===== config.mk =====
export PLATFORM = ihp-sg13g2
export DESIGN_NAME = rtype_mdu
export DESIGN_NICKNAME = d
export VERILOG_FILES = /design/src/rtl/rv_pkg.sv /design/src/rtl/mdu_div_step.sv /design/src/rtl/rtype_mdu.sv
export SDC_FILE = /design/constraint.sdc
export NUM_CORES = 1
export LEC_CHECK = 0
export BUFFER_PORTS_ARGS = -buffer_cell sg13g2_buf_2
export CAP_MARGIN = 20
export CORE_MARGIN = 24
export CORE_UTILIZATION = 35
export DETAILED_ROUTE_END_ITERATION = 10
export GPL_ROUTABILITY_DRIVEN = 0
export MAX_ROUTING_LAYER = Metal4
export PLACE_DENSITY = 0.56
export SLEW_MARGIN = 15
export SYNTH_ARGS = -nofsm -noshare
export SYNTH_HDL_FRONTEND = slang
export SYNTH_SLANG_ARGS = --single-unit

===== constraint.sdc =====
create_clock -name clk -period 8.5 [get_ports clk]
set_clock_uncertainty 0.2 [all_clocks]
set_input_delay 2.125 -clock clk [delete_from_list [all_inputs] [get_ports clk]]
set_output_delay 2.125 -clock clk [all_outputs]
set_load 0.1 [all_outputs]

===== src/rtl/rv_pkg.sv =====
// Shared RV32 definitions for the execute-stage units: operand width,
// M-extension funct3 encodings and the multiply/divide control states.
package rv_pkg;

  localparam int XLEN = 32;

  localparam logic [2:0] MDU_MUL    = 3'd0;
  localparam logic [2:0] MDU_MULH   = 3'd1;
  localparam logic [2:0] MDU_MULHSU = 3'd2;
  localparam logic [2:0] MDU_MULHU  = 3'd3;
  localparam logic [2:0] MDU_DIV    = 3'd4;
  localparam logic [2:0] MDU_DIVU   = 3'd5;
  localparam logic [2:0] MDU_REM    = 3'd6;
  localparam logic [2:0] MDU_REMU   = 3'd7;

  localparam logic [4:0] MDU_LAST_STEP = 5'd31;

  typedef enum logic [1:0] {
    IDLE = 2'd0,
    CALC = 2'd1,
    DONE = 2'd2
  } mdu_state_e;

endpackage


===== src/rtl/mdu_div_step.sv =====
// One restoring-division step: shift the next dividend bit into the partial
// remainder and subtract the divisor when it fits.
module mdu_div_step
  import rv_pkg::*;
(
  input  logic [XLEN-1:0] rem,
  input  logic            dividend_bit,
  input  logic [XLEN-1:0] divisor,
  output logic [XLEN-1:0] rem_next,
  output logic            q_bit
);

  logic [XLEN:0]   shifted;
  logic [XLEN-1:0] diff;

  assign shifted = {rem, dividend_bit};
  assign q_bit   = (shifted >= {1'b0, divisor});
  // When the subtraction is taken the true difference is below the divisor,
  // so the low XLEN bits of the wrapped difference are exact.
  assign diff     = shifted[XLEN-1:0] - divisor;
  assign rem_next = q_bit ? diff : shifted[XLEN-1:0];

endmodule


===== src/rtl/rtype_mdu.sv =====
// Iterative RV32M multiply/divide unit: 32-step shift-add multiply or
// restoring divide on operand magnitudes, with sign fix-up on the last step.
module rtype_mdu
  import rv_pkg::*;
(
  input  logic            clk,
  input  logic            rst,
  input  logic            in_valid,
  output logic            in_ready,
  input  logic [2:0]      funct3,
  input  logic [XLEN-1:0] rs1_data,
  input  logic [XLEN-1:0] rs2_data,
  input  logic [4:0]      rd_addr,
  output logic            out_valid,
  input  logic            out_ready,
  output logic [XLEN-1:0] result,
  output logic [4:0]      out_rd
);

  mdu_state_e      state_q, state_d;
  logic [4:0]      count_q;
  logic [2:0]      op_q;
  logic [XLEN-1:0] opnd_q;     // multiplicand or divisor magnitude
  logic [XLEN-1:0] hi_q, lo_q; // product halves, or remainder / dividend-quotient
  logic            neg_res_q, neg_rem_q, hold_q;

  // ---------------- issue-side decode ----------------
  logic            accept, s1_in, s2_in, div_zero, overflow, special;
  logic [XLEN-1:0] a_mag_in, b_mag_in, special_res;

  assign accept   = in_valid && in_ready;
  assign s1_in    = rs1_data[XLEN-1] && (funct3 == MDU_MULH || funct3 == MDU_MULHSU ||
                                         funct3 == MDU_DIV  || funct3 == MDU_REM);
  assign s2_in    = rs2_data[XLEN-1] && (funct3 == MDU_MULH || funct3 == MDU_DIV ||
                                         funct3 == MDU_REM);
  assign a_mag_in = s1_in ? -rs1_data : rs1_data;
  assign b_mag_in = s2_in ? -rs2_data : rs2_data;

  assign div_zero = funct3[2] && (rs2_data == '0);
  assign overflow = (funct3 == MDU_DIV || funct3 == MDU_REM) &&
                    (rs1_data == {1'b1, {(XLEN-1){1'b0}}}) && (rs2_data == '1);
  assign special  = div_zero || overflow;

  // funct3[1] separates the remainder forms from the quotient forms.
  always_comb begin
    special_res = '0;
    if (div_zero)
      special_res = funct3[1] ? rs1_data : '1;
    else
      special_res = funct3[1] ? '0 : {1'b1, {(XLEN-1){1'b0}}};
  end

  // ---------------- one iteration step ----------------
  logic [XLEN:0]     mul_sum;
  logic [XLEN-1:0]   div_rem_next, step_hi, step_lo;
  logic              div_q_bit;
  logic [2*XLEN-1:0] product, prod_fix;
  logic [XLEN-1:0]   quo_fix, rem_fix, result_sel;

  assign mul_sum = {1'b0, hi_q} + (lo_q[0] ? {1'b0, opnd_q} : '0);

  mdu_div_step u_div_step (
    .rem          (hi_q),
    .dividend_bit (lo_q[XLEN-1]),
    .divisor      (opnd_q),
    .rem_next     (div_rem_next),
    .q_bit        (div_q_bit)
  );

  assign step_hi = op_q[2] ? div_rem_next : mul_sum[XLEN:1];
  assign step_lo = op_q[2] ? {lo_q[XLEN-2:0], div_q_bit} : {mul_sum[0], lo_q[XLEN-1:1]};

  assign product  = {step_hi, step_lo};
  assign prod_fix = neg_res_q ? -product : product;
  assign quo_fix  = neg_res_q ? -step_lo : step_lo;
  assign rem_fix  = neg_rem_q ? -step_hi : step_hi;

  // NOTE: every combinational output gets a default before the case so no
  // path leaves it unassigned and no latch is inferred.
  always_comb begin
    result_sel = quo_fix;
    case (op_q)
      MDU_MUL:                        result_sel = prod_fix[XLEN-1:0];
      MDU_MULH, MDU_MULHSU, MDU_MULHU: result_sel = prod_fix[2*XLEN-1:XLEN];
      MDU_REM, MDU_REMU:              result_sel = rem_fix;
      default:                        result_sel = quo_fix;
    endcase
  end

  // ---------------- control FSM ----------------
  assign in_ready  = (state_q == IDLE);
  // Special-case results sit in DONE for one settle cycle before being offered.
  assign out_valid = (state_q == DONE) && !hold_q;

  always_comb begin
    state_d = state_q;
    case (state_q)
      IDLE: if (accept) state_d = special ? DONE : CALC;
      CALC: if (count_q == MDU_LAST_STEP) state_d = DONE;
      DONE: if (out_valid && out_ready) state_d = IDLE;
      default: state_d = IDLE;
    endcase
  end

  // NOTE: sequential state uses non-blocking assignments so every register
  // samples the pre-edge values regardless of statement order.
  always_ff @(posedge clk or negedge rst) begin
    if (!rst) state_q <= IDLE;
    else      state_q <= state_d;
  end

  // ---------------- datapath registers ----------------
  always_ff @(posedge clk or negedge rst) begin
    if (!rst) begin
      count_q   <= '0;
      op_q      <= MDU_MUL;
      opnd_q    <= '0;
      hi_q      <= '0;
      lo_q      <= '0;
      neg_res_q <= 1'b0;
      neg_rem_q <= 1'b0;
      hold_q    <= 1'b0;
      result    <= '0;
      out_rd    <= '0;
    end else begin
      hold_q <= 1'b0;
      if (accept) begin
        op_q      <= funct3;
        out_rd    <= rd_addr;
        count_q   <= '0;
        neg_res_q <= s1_in ^ s2_in;
        neg_rem_q <= s1_in;
        hold_q    <= special;
        hi_q      <= '0;
        lo_q      <= funct3[2] ? a_mag_in : b_mag_in;
        opnd_q    <= funct3[2] ? b_mag_in : a_mag_in;
        if (special) result <= special_res;
      end else if (state_q == CALC) begin
        hi_q <= step_hi;
        lo_q <= step_lo;
        if (count_q == MDU_LAST_STEP) result <= result_sel;
        else                          count_q <= count_q + 5'd1;
      end
    end
  end

endmodule


Yosys cells after proc, flatten, opt, wreduce, memory -nomap -nowiden. Cells that the tools add are included.

Register bits after elaboration: 146. Input port bits: 76. Output and inout bits: 39. Word-level logic and storage cells: 98.

$add $sub $neg: 8. Magnitude comparators: 1. Equality and inequality tests: 19. Multiplexer cells: 32. Bitwise gates (word level): 1. Reduce and logical (&&, ||, !) cells: 26.

Operators by type and width (number): 32-bit 2-to-1 mux (21); 32-bit negation (4); 32-bit one-hot mux with 3 select lines (1); 32-bit == test (second input constant) (2); 64-bit 2-to-1 mux (1); 64-bit negation (1); 32-bit by 32-bit adder with 33-bit output (1); 33-bit by 32-bit >= comparator with 1-bit output (1); 32-bit zero test (1); 32-bit subtractor (1); 5-bit 2-to-1 mux (3); 3-bit == test (second input constant) (4); 3-bit by 2-bit == test with 1-bit output (second input constant) (3); 1-bit logical AND (8); 2-bit 2-to-1 mux (4); 1-bit logical OR (7); 3-bit by 1-bit == test with 1-bit output (second input constant) (2); 2-bit by 1-bit != test with 1-bit output (second input constant) (3); 2-bit one-hot mux with 3 select lines (1); 3-bit AND reduction (2); 5-bit by 1-bit adder with 5-bit output (second input constant) (1); 5-bit == test (second input constant) (1); 2-bit != test (second input constant) (2); 2-bit nonzero test (2); 10 further kinds (10).

Longest topological paths before layout. Gate-level depths: netlist (run 1).

Depth in word-level cells: 9. Depth in mapped cells: 28. Gate-level depth less buffers: 18.

Cells and area by module. From an unflattened synthesis (run 1), not the netlist that was laid out.

Cell total of the unflattened synthesis: 2802. Area total of the unflattened synthesis: 34373.3 sq um.

Modules (own cells, without submodules): rtype_mdu (instances 1, cells each 2361, area an instance 29639.7 sq um, seq. area each 7152.4 sq um); mdu_div_step (instances 1, cells each 441, area an instance 4733.7 sq um, seq. area each 0.0 sq um).

Worst setup path after synthesis (run 1). Ideal clock, no wire load.

Path kind: input -> register. Start point: input port rs2_data[0]. End point: register result[13]. Setup time: 0.126 ns. Arrival time: 5.031 ns. Required time: 8.174 ns. Setup slack: 3.143 ns. Stages: 26. Buffers on the path: 9. Cells stage by stage: buf_4 or4_1 buf_1 nor4_2 and4_1 buf_1 nand4_1 buf_2 or4_1 or2_1 buf_1 or4_1 buf_4 nor4_1 nor2b_1 nor2b_1 nand2b_1 nor4_2 and2_1 buf_8 a21o_1 buf_2 nand2_1 nand2_2 buf_4 mux2_1.

Cells in the longest elaborated chain, start to end: 5. Elaborated cells on any way between the ends: 10. Those cells by class: eq/ne (2); mux (3); reduce/logical (5).

Ends and longest elaborated chain: start, declared (line rtype_mdu.sv:12) `input logic [XLEN-1:0] rs2_data,`; 32-bit == test / 32-bit zero test (equally long branches) (line rtype_mdu.sv:41, rtype_mdu.sv:39); 1-bit logical AND (on tied branches) (line rtype_mdu.sv:41, rtype_mdu.sv:39); 1-bit logical OR / 32-bit 2-to-1 mux (equally long branches) (line rtype_mdu.sv:42, rtype_mdu.sv:47); 2-bit by 1-bit != test with 1-bit output (no source line) / 32-bit 2-to-1 mux (equally long branches); 3-bit AND reduction (no source line) / 32-bit 2-to-1 mux (equally long branches); end signal, assigned (line rtype_mdu.sv:137) `if (special) result <= special_res;`; end signal, assigned (line rtype_mdu.sv:141) `if (count_q == MDU_LAST_STEP) result <= result_sel;`; end, declared (line rtype_mdu.sv:16) `output logic [XLEN-1:0] result,`.

Parallel ways exist; a longest one is shown, timed or not. The select of a mux whose other input is x is not followed. A chain may end at the register's enable or synchronous reset.

Worst setup path after layout (run 1).
Start point: input port rs2_data[0]. End point: register result[29].

Same word-level chain as after synthesis.

==> results of run 1 <==
critical path: stages:
cell and delay (ns):
buf_2 0.08, or4_1 0.25, nor4_2 0.17, and4_1 0.24
nand4_1 0.22, or4_1 0.25, or2_1 0.13, or4_1 0.21
nor4_1 0.17, nor2b_1 0.17, nor2b_1 0.14, nand2b_1 0.14
nor4_2 0.15, nand2_1 0.26, nor2_1 0.33, buf_1 0.24
buf_1 0.17, a22oi_1 0.10, a22oi_1 0.10, mux2_1 0.11
flip-flops by register name (all words and copies together), names as in the netlist:
signal / flops
result: 32
lo_q: 32
count_q: 5
state_q: 2
opnd_q: 32
hi_q: 32
out_rd: 5
neg_rem_q: 1
hold_q: 1
neg_res_q: 1
op_q: 3
kinds of logic (layout without fill, tap and decap cells):
| group | Yosys count | count (layout) | synth area share |
|---|---|---|---|
| flops | 146 | 146 | 0.2169 |
| compound gates | 686 | 686 | 0.2084 |
| simple gates | 1121 | 1121 | 0.2981 |
| xor+xnor | 241 | 241 | 0.1061 |
| mux | 103 | 103 | 0.05667 |
| buf+inv | 465 | 537 | 0.1139 |
stage by stage:
step | power, uW | instances | setup slack, ns
finish | 7579 | 2834 | 2.752
global route | 8088 | 2834 | 2.558
CTS | 7532 | 2834 | 2.935
detailed placement | 6343 | 2771 | 2.554
global placement | 6309 | 2771 | 2.676
floorplan | 5249 | 2762 | 3.143
final cells by class:
type                       count  area, sq um  area share
clock buffer                  49         2223     0.06349
clock inverter                14        76.20    0.002177
inverter                      93        511.7     0.01462
multi-input combinational   2151        22070      0.6305
sequential                   146         7152      0.2043
timing repair buffer         381         2972     0.08490
routing by layer:
layer	wire length (um)	up-vias
Metal4	6947	0
Metal3	42770	897
Metal1	-	9618
Metal5	0	-
Metal2	44840	9593
how the worst max path moves through the flow:
stage          cells after the start    endpoint  slack, ns   startpoint
6_report                          20  result[29]       2.75  rs2_data[0]
3_5_place_dp                      20  result[29]       2.55  rs2_data[0]
5_1_grt                           20  result[29]       2.56  rs2_data[0]
3_3_place_gp                      20  result[29]       2.68  rs2_data[0]
4_1_cts                           20  result[29]       2.94  rs2_data[0]
2_1_floorplan                     26  result[13]       3.14  rs2_data[0]
power by group through the flow:
stage	Sequential, uW	Clock [uW]	Combinational (uW)
6_report	1650	1160	4770
5_1_grt	1690	1190	5210
2_1_floorplan	1750	0	3500
4_1_cts	1650	1160	4720
3_5_place_dp	1650	0	4690
3_3_place_gp	1650	0	4660
placed cells by master (no fill, tap or decap), types with 26 or more instances in the layout:
cell type    n
a21o_1      46
a21oi_1    200
a221oi_1    64
a22oi_1     72
and2_1      50
buf_1      267
buf_16      49
buf_2      114
dfrbpq_1   146
inv_1      106
mux2_1     103
nand2_1    328
nand2b_1    78
nand3_1     93
nand4_1     34
nor2_1     226
nor2b_1     46
nor3_1      76
nor4_1      37
o21ai_1    303
or2_1       42
or4_1       26
xnor2_1    165
xor2_1      76
==> impl_metrics.env, run 1 <==
export IMPL_nets=2898
export IMPL_rr_worst_depth=24
export IMPL_routedWlPerCell_um=33.37
export IMPL_placementRows=80
export IMPL_insertion_delay_ns=0.31
export IMPL_grt_metal3_usage=0.1524
export IMPL_ys_seq_area_frac=0.2169
export IMPL_worstHoldEndpoint="result[20]"
export IMPL_period_minus_slack_ns=5.748
export IMPL_finalHoldViolCount=0
export IMPL_path_class="primary input to register"
export IMPL_maxSlewViolCount=0
export IMPL_cts_root_buf="buf_16"
export IMPL_final_core_util=0.3774
export IMPL_comb_power_share=0.629
export IMPL_grt_start_max_net_pins=17
export IMPL_area_delta_synth_final_pct=6.139
export IMPL_fmax_ghz=0.1740
export IMPL_synth_common_cells="328 x nand2_1, 303 x o21ai_1, 273 x buf_1, 226 x nor2_1, 200 x a21oi_1"
export IMPL_holdPathStages=2
export IMPL_tapCellCount=0
export IMPL_fp_dieH_um=355.0
export IMPL_finalWirelength_mm=94.56
export IMPL_avgSynthCellArea_sq_um=11.94
export IMPL_grt_usage=0.1313
export IMPL_numCtsBuffers=49
export IMPL_cts_resized=0
export IMPL_cts_setup_buffers=0
export IMPL_relSlewSlack=0.7166
export IMPL_power_per_cell_area_nw_per_um2=216.5
export IMPL_core_area_sq_um=92750
export IMPL_clkTransAtPathRegs_ns=0.02
export IMPL_switching_power_uw=3672
export IMPL_yosysMostFrequentCell="nand2_1"
export IMPL_rrSetupSlack_ns=2.96
export IMPL_cp_start_kind="primary input"
export IMPL_period_share=0.6762
export IMPL_fin_hold_ws_ns=0.08999
export IMPL_min_from="result[20]"
export IMPL_ctsHoldBuffers=0
export IMPL_cts_sinks=146
export IMPL_synth_flop_cell="dfrbpq_1"
export IMPL_drive_gt1_frac=0.06457
export IMPL_rsz0062_at_grt="no"
export IMPL_antenna_cells=0
export IMPL_seqPwrFrac=0.218
export IMPL_cts_tree="done"
export IMPL_use_metal4=0.008488
export IMPL_syn_cell_area_sq_um=32980
export IMPL_drt_iter0_drc=1600
export IMPL_setup_viol=0
export IMPL_grt_ovfl_total=0
export IMPL_vdd_drop_max_v=0.007241
export IMPL_hp_class="register to register"
export IMPL_required_ns=8.49
export IMPL_nFillCells=6159
export IMPL_drt_pass1_iter_count=6
export IMPL_die_x_um=355.0
export IMPL_via_count=20108
export IMPL_worst_r2r_endpoint="result[26]"
export IMPL_drv_fanout=1
export IMPL_violations="fanout limit"
export IMPL_timing_rr_start="hi_q[3]"
export IMPL_switching_share=0.4845
export IMPL_synth_fp_nets=2838
export IMPL_internal_power_uw=3903
export IMPL_synth_largest_area_cell="dfrbpq_1"
export IMPL_grt_pass1_wl_mm=139.7
export IMPL_synth_area_top_cells="dfrbpq_1 22%, o21ai_1 8.3%, xnor2_1 7.3%"
export IMPL_final_area_sq_um=35010
export IMPL_portBuffers=114
export IMPL_drc=0
export IMPL_yosysUniqueCellTypes=39
export IMPL_maxCapViolCount=0
export IMPL_start_util=0.3556
export IMPL_leakagePower_uw=3.749
export IMPL_gr_usage_metal2=0.2276
export IMPL_syn_inst=2762
export IMPL_top_usage_layer="Metal2"
export IMPL_antenna_found_initial=1
export IMPL_hpwl_mm=79.15
export IMPL_synth_warnings=1
export IMPL_end_kind="register"
export IMPL_worst_pin_slew_ns=0.7106
export IMPL_postRouteAntennaNets=0
export IMPL_post_dp_cell_area_sq_um=32710
export IMPL_finalSetupTns_ns=0
export IMPL_clkPwrFrac=0.153
export IMPL_synth_top_area_frac=0.2169
export IMPL_cts_buffer_depth=3
export IMPL_grt_pass1_vias=19260
export IMPL_worst_endpoint_arrival_ns=5.73
export IMPL_crit_path_max_fanout=8
export IMPL_viasPerCell=7.095
export IMPL_cts_htree_levels=5
export IMPL_ios=115
export IMPL_synth_seq_cells=146
export IMPL_dieArea_sq_um=126000
export IMPL_status="finished, violations left"
No activity file was read; power rests on OpenSTA's default activity.
==> run 2: changes to the inputs <==
PLACE_DENSITY = 0.58   (was 0.56)
clock period = 4.7 ns   (was 8.5 ns; I/O delays follow)
==> run 2 against run 1 <==
The flow still finishes with violations (fanout limit). Via count decreased by 0.19%. Flip-flop and latch count unchanged. Wire length decreased by 2.7%. Critical path depth decreased by 1. Non-clock buffer count increased by 86. Die area unchanged. Sequential share of layout area decreased by 0.45 points. Count of clock-buffer cells in the layout unchanged. Design area increased by 2.3%. Global-route usage decreased by 0.27 points. Critical path type unchanged. Highest routed layer unchanged.
==> impl_metrics.env, run 2 (same netlist as run 1, synthesis figures left out) <==
export IMPL_rsz0062_at_grt="no"
export IMPL_period_minus_slack_ns=4.442
export IMPL_finalWirelength_mm=91.99
export IMPL_antenna_found_initial=0
export IMPL_max_stage_delay_ns=0.26
export IMPL_ios=115
export IMPL_period_share=0.9450
export IMPL_end_kind="register"
export IMPL_antenna_cells=0
export IMPL_dr_wl_metal3_mm=42.36
export IMPL_tapCellCount=0
export IMPL_routedWlPerCell_um=31.50
export IMPL_dieArea_sq_um=126000
export IMPL_metal4_length_mm=5.981
export IMPL_grt_pass1_vias=19535
export IMPL_dp_cells=2853
export IMPL_drt_pass1_iter_count=5
export IMPL_worst_pin_slew_ns=0.5447
export IMPL_fin_hold_ws_ns=0.08383
export IMPL_cts_htree_levels=5
export IMPL_finalHoldViolCount=0
export IMPL_rr_worst_depth=23
export IMPL_hp_class="register to register"
export IMPL_postRouteAntennaNets=0
export IMPL_start_util=0.3556
export IMPL_critPathSlowestCell="and4_1"
export IMPL_via_count=20069
export IMPL_layout_commonest_cell="nand2_1"
export IMPL_drv_fanout=1
export IMPL_relSlewSlack=0.7828
export IMPL_drt_metal2_wl_mm=43.65
export IMPL_cp_common_cell="or4_1"
export IMPL_grt_ovfl_total=0
export IMPL_cts_sinks=146
export IMPL_numCtsBuffers=49
export IMPL_cp_start_kind="primary input"
export IMPL_stdcell_count=2920
export IMPL_final_cell_mix="328 x nand2_1, 324 x buf_1, 303 x o21ai_1, 226 x nor2_1, 200 x a21oi_1"
export IMPL_area_delta_synth_final_pct=8.538
export IMPL_placementRows=80
export IMPL_worst_endpoint_arrival_ns=4.40
export IMPL_fp_dieH_um=355.0
export IMPL_maxCapViolCount=0
export IMPL_drt_iter0_drc=1550
export IMPL_die_x_um=355.0
export IMPL_setup_viol=0
export IMPL_crit_path_max_fanout=8
export IMPL_grt_start_max_net_pins=17
export IMPL_cts_buffer_depth=3
export IMPL_hpwl_mm=77.24
export IMPL_holdPathStages=2
export IMPL_ctsHoldBuffers=0
export IMPL_drc=0
export IMPL_finalSetupTns_ns=0
export IMPL_path_class="primary input to register"
export IMPL_clkTransAtPathRegs_ns=0.02
export IMPL_nets=2984
export IMPL_maxSlewViolCount=0
export IMPL_cts_root_buf="buf_16"
export IMPL_violations="fanout limit"
export IMPL_portBuffers=114
export IMPL_grt_pass1_wl_mm=138.2
export IMPL_status="finished, violations left"
export IMPL_required_ns=4.66
export IMPL_viasPerCell=6.873
export IMPL_cts_tree="done"
export IMPL_drive_gt1_frac=0.07329
export IMPL_worstPathCellList="buf_2 > or4_1 > nor4_2 > and4_1 > nand4_1 > or4_1 > or2_1 > or4_1 > nor4_1 > nor2b_1 > nor2b_1 > nand2b_1 > nor4_2 > and2_1 > a21o_1 > a21oi_1 > buf_2 > buf_1 > o21ai_1"
export IMPL_grt_usage=0.1285
export IMPL_insertion_delay_ns=0.30
export IMPL_fmax_ghz=0.2251
export IMPL_core_area_sq_um=92750
==> run 2: final cells by class <==
type / count / area (sq um)
clock inverters: 14 / 76.20
repair buffers: 467 / 3747
inverters: 93 / 511.7
multi-input cells: 2151 / 22090
clock buffers: 49 / 2223
flip-flops and latches: 146 / 7152
fillers: 6070 / 56950
==> run 2: per-layer routing <==
layer / vias up / global-route usage / share of wire
Metal1: 9795 / - / -
Metal2: 9460 / 0.2226 / 0.47
Metal3: 814 / 0.1520 / 0.46
Metal4: 0 / 0.005026 / 0.065
Metal5: - / - / 0
==> run 2: worst paths after layout <==
kind	slack (ns)	from	endpoint
min in group asynchronous	0.90	rst	result[27]
max in group asynchronous	2.54	rst	opnd_q[6]
setup reg to reg	0.44	lo_q[0]	result[31]
hold reg to reg	0.08	result[11]	result[11]
setup / recovery	0.26	rs2_data[0]	result[23]
hold / removal	0.08	result[11]	result[11]
==> run 2: worst max-delay path, delay by kind of cell <==
kind	cells	cell delay, ns
simple gates	13	2.36
compound gates	3	0.45
buf+inv	3	0.41
==> run 2: timing repair <==
action | CTS | global route
setup endpoints to repair | 0 | 4
setup buffers | 0 | 4
endpoints found under the hold margin | 0 | 0
resized for setup | 0 | 2
==> run 2: through the flow <==
stage / utilization / cell area [sq um] / setup WS (ns)
global placement: 0.3605 / 33440 / 0.1563
detailed placement: 0.3605 / 33440 / 0.03630
finish: 0.3860 / 35800 / 0.2583
floorplan: - / 32980 / 0.2931
CTS: 0.3853 / 35730 / 0.3588
global route: 0.3860 / 35800 / 0.06353
Power of run 2 is left out: the tool's default activity adds up to more than one toggle a clock period on the data nets, which glitch-free logic cannot reach.
==> run 3: changes to the inputs <==
--- a/config.mk
+++ b/config.mk
@@ -6,5 +6,5 @@
 export NUM_CORES = 1
 export LEC_CHECK = 0
-export BUFFER_PORTS_ARGS = -buffer_cell sg13g2_buf_2
+export BUFFER_PORTS_ARGS = -buffer_cell sg13g2_buf_4
 export CAP_MARGIN = 20
 export CORE_MARGIN = 24
==> constraint.sdc (replaced) <==
create_clock -name clk -period 4.7 [get_ports clk]
set_clock_uncertainty 0.2 [all_clocks]
set_input_delay 0 -clock clk [delete_from_list [all_inputs] [get_ports clk]]
set_output_delay 0 -clock clk [all_outputs]
set_load 0.1 [all_outputs]
==> run 3 against run 2 <==
The flow still finishes with violations (fanout limit). Critical path depth increased by 4. Flip-flop and latch count stayed put. Register-to-register slack got worse by 0.13 ns. Utilization increased by 1.8 points. Global-route usage increased by 0.20 points. Non-clock buffer count is 37 higher. Sequential share of layout area decreased by 0.88 points. Final cell count grew 1.3%. Design area increased by 4.6%. Die area did not move. Worst hold slack worse by 0.065 ns. Via count rose by 0.96%. Largest cell class unchanged. Highest routed layer unchanged.
==> impl_metrics.env, run 3 (same netlist as run 1, synthesis figures left out) <==
export IMPL_leakagePower_uw=3.654
export IMPL_layout_area_seq_sq_um=7152
export IMPL_finalHoldViolCount=0
export IMPL_tapCellCount=0
export IMPL_drt_pass1_iter_count=5
export IMPL_maxCapViolCount=0
export IMPL_metal4_length_mm=6.012
export IMPL_cp_top_family="compound AO/OA/AOI/OAI gates"
export IMPL_grt_start_max_net_pins=17
export IMPL_status="finished, violations left"
export IMPL_dieArea_sq_um=126000
export IMPL_internal_power_uw=7244
export IMPL_drt_metal2_wl_mm=43.86
export IMPL_period_share=0.9338
export IMPL_core_area_sq_um=92750
export IMPL_postRouteAntennaNets=0
export IMPL_finalSetupTns_ns=0
export IMPL_insertion_delay_ns=0.30
export IMPL_cts_sinks=146
export IMPL_required_ns=4.68
export IMPL_violations="fanout limit"
export IMPL_routedWlPerCell_um=31.64
export IMPL_stdcell_count=2957
export IMPL_nFillCells=5972
export IMPL_dr_wl_metal3_mm=43.67
export IMPL_cts_buffer_depth=3
export IMPL_path_class="register to register"
export IMPL_drc=0
export IMPL_clkTransAtPathRegs_ns=0.02
export IMPL_cp_start_kind="register"
export IMPL_worst_endpoint_arrival_ns=4.36
export IMPL_die_x_um=355.0
export IMPL_multiInputGateArea_sq_um=22080
export IMPL_grt_pass1_vias=19927
export IMPL_cts_tree="done"
export IMPL_seqPwrFrac=0.219
export IMPL_dp_cells=2789
export IMPL_relSlewSlack=0.7373
export IMPL_power_per_cell_area_nw_per_um2=369.8
export IMPL_drt_iter0_drc=1475
export IMPL_numCtsBuffers=49
export IMPL_ios=115
export IMPL_worstPathCellList="buf_1 > nor2b_1 > o21ai_1 > a221oi_1 > a221oi_1 > nor2b_2 > o21ai_1 > buf_2 > a221oi_1 > buf_1 > buf_1 > nor4_1 > mux2_1 > a221oi_1 > nor2b_1 > and4_1 > buf_1 > a21oi_1 > xnor2_1 > a22oi_1 > o21ai_1 > a22oi_1 > o21ai_1"
export IMPL_comb_power_share=0.632
export IMPL_cts_root_buf="buf_16"
export IMPL_critical_path_buf_inv_count=5
export IMPL_nets=3021
export IMPL_switching_share=0.4765
export IMPL_critPathSlowestCell="and4_1"
export IMPL_placementRows=80
export IMPL_antenna_cells=0
export IMPL_end_kind="register"
export IMPL_worst_pin_slew_ns=0.6588
export IMPL_switching_power_uw=6598
export IMPL_drive_gt1_frac=0.06425
export IMPL_grt_usage=0.1306
export IMPL_finalWirelength_mm=93.55
export IMPL_portBuffers=114
export IMPL_vdd_drop_max_v=0.01085
export IMPL_area_delta_synth_final_pct=13.53
export IMPL_maxSlewViolCount=0
export IMPL_viasPerCell=6.852
export IMPL_layout_commonest_cell="nand2_1"
export IMPL_fmax_ghz=0.2279
export IMPL_fp_dieH_um=355.0
export IMPL_cts_htree_levels=5
export IMPL_rsz0062_at_grt="no"
export IMPL_clkPwrFrac=0.150
export IMPL_hpwl_mm=77.39
export IMPL_setup_viol=0
export IMPL_routed_top_layer="Metal4"
export IMPL_crit_path_max_fanout=8
export IMPL_antenna_found_initial=0
export IMPL_grt_ovfl_total=0
export IMPL_hp_class="primary input to register"
export IMPL_max_stage_delay_ns=0.29
export IMPL_final_cell_mix="328 x nand2_1, 303 x o21ai_1, 285 x buf_1, 226 x nor2_1, 200 x a21oi_1"
export IMPL_start_util=0.3556
export IMPL_period_minus_slack_ns=4.389
export IMPL_drv_fanout=1
export IMPL_via_count=20262
export IMPL_grt_pass1_wl_mm=140.8
-- run 3: cell types whose count changed in the layout (fill, tap and decap cells not counted), sizes merged --
cell         delta
dlygate4sd3    +99
buf            -62
-- run 3: metrics by stage --
stage / hold slack [ns] / util / instance area [sq um] / setup WS, ns / power (uW)
global placement: -0.001633 / 0.3608 / 33460 / 0.2098 / 11430
CTS: 0.002121 / 0.4030 / 37380 / 0.08267 / 13730
finish: 0.01894 / 0.4037 / 37450 / 0.3113 / 13850
global route: 0.05088 / 0.4037 / 37450 / 0.001483 / 14780
detailed placement: -0.002642 / 0.3608 / 33460 / 0.07050 / 11520
floorplan: -0.1030 / - / 32980 / 1.222 / 9492
-- run 3: per-layer routing --
metal / vias to the layer above / global-route usage
Metal1: 9881 / -
Metal2: 9570 / 0.2203
Metal3: 811 / 0.1585
Metal4: 0 / 0.005858
Metal5: - / -
-- run 3: worst min-delay path, stage by stage --
cell,delay [ns]
buf_4,0.07
inv_1,0.09
nor2_1,0.08
o21ai_1,0.07
o21ai_1,0.09
a21oi_1,0.08
-- run 3: final timing paths --
check | startpoint | end | slack [ns] | cells past startpoint
min in group asynchronous | rst | opnd_q[29] | 0.11 | 2
max in group asynchronous | rst | lo_q[23] | 2.87 | 7
setup reg to reg | hi_q[4] | result[20] | 0.31 | 23
setup / recovery | hi_q[4] | result[20] | 0.31 | 23
hold / removal | funct3[1] | result[1] | 0.02 | 6
hold reg to reg | result[8] | result[8] | 0.10 | 2
-- run 3: power by group through the flow --
stage	Combinational, uW	Sequential, uW	Clock [uW]
after floorplan	6330	3160	0
after global routing	9550	3090	2140
after global placement	8420	3010	0
after detailed placement	8500	3020	0
final	8750	3030	2070
after CTS	8640	3020	2080
-- run 3: final cells by class --
cell class / instances / share of cell area
Multi-Input combinational cell: 2151 / 0.5897
Sequential cell: 146 / 0.1910
Timing Repair Buffer: 504 / 0.1442
Clock buffer: 49 / 0.05936
Inverter: 93 / 0.01366
Clock inverter: 14 / 0.002035
-- run 3: repair_timing --
action | 4_1_cts | 5_1_grt
hold buffers | 99 | 0
endpoints found under the setup margin | 0 | 17
endpoints found under the hold margin | 127 | 0
resized for setup | 0 | 1
setup buffers | 0 | 6
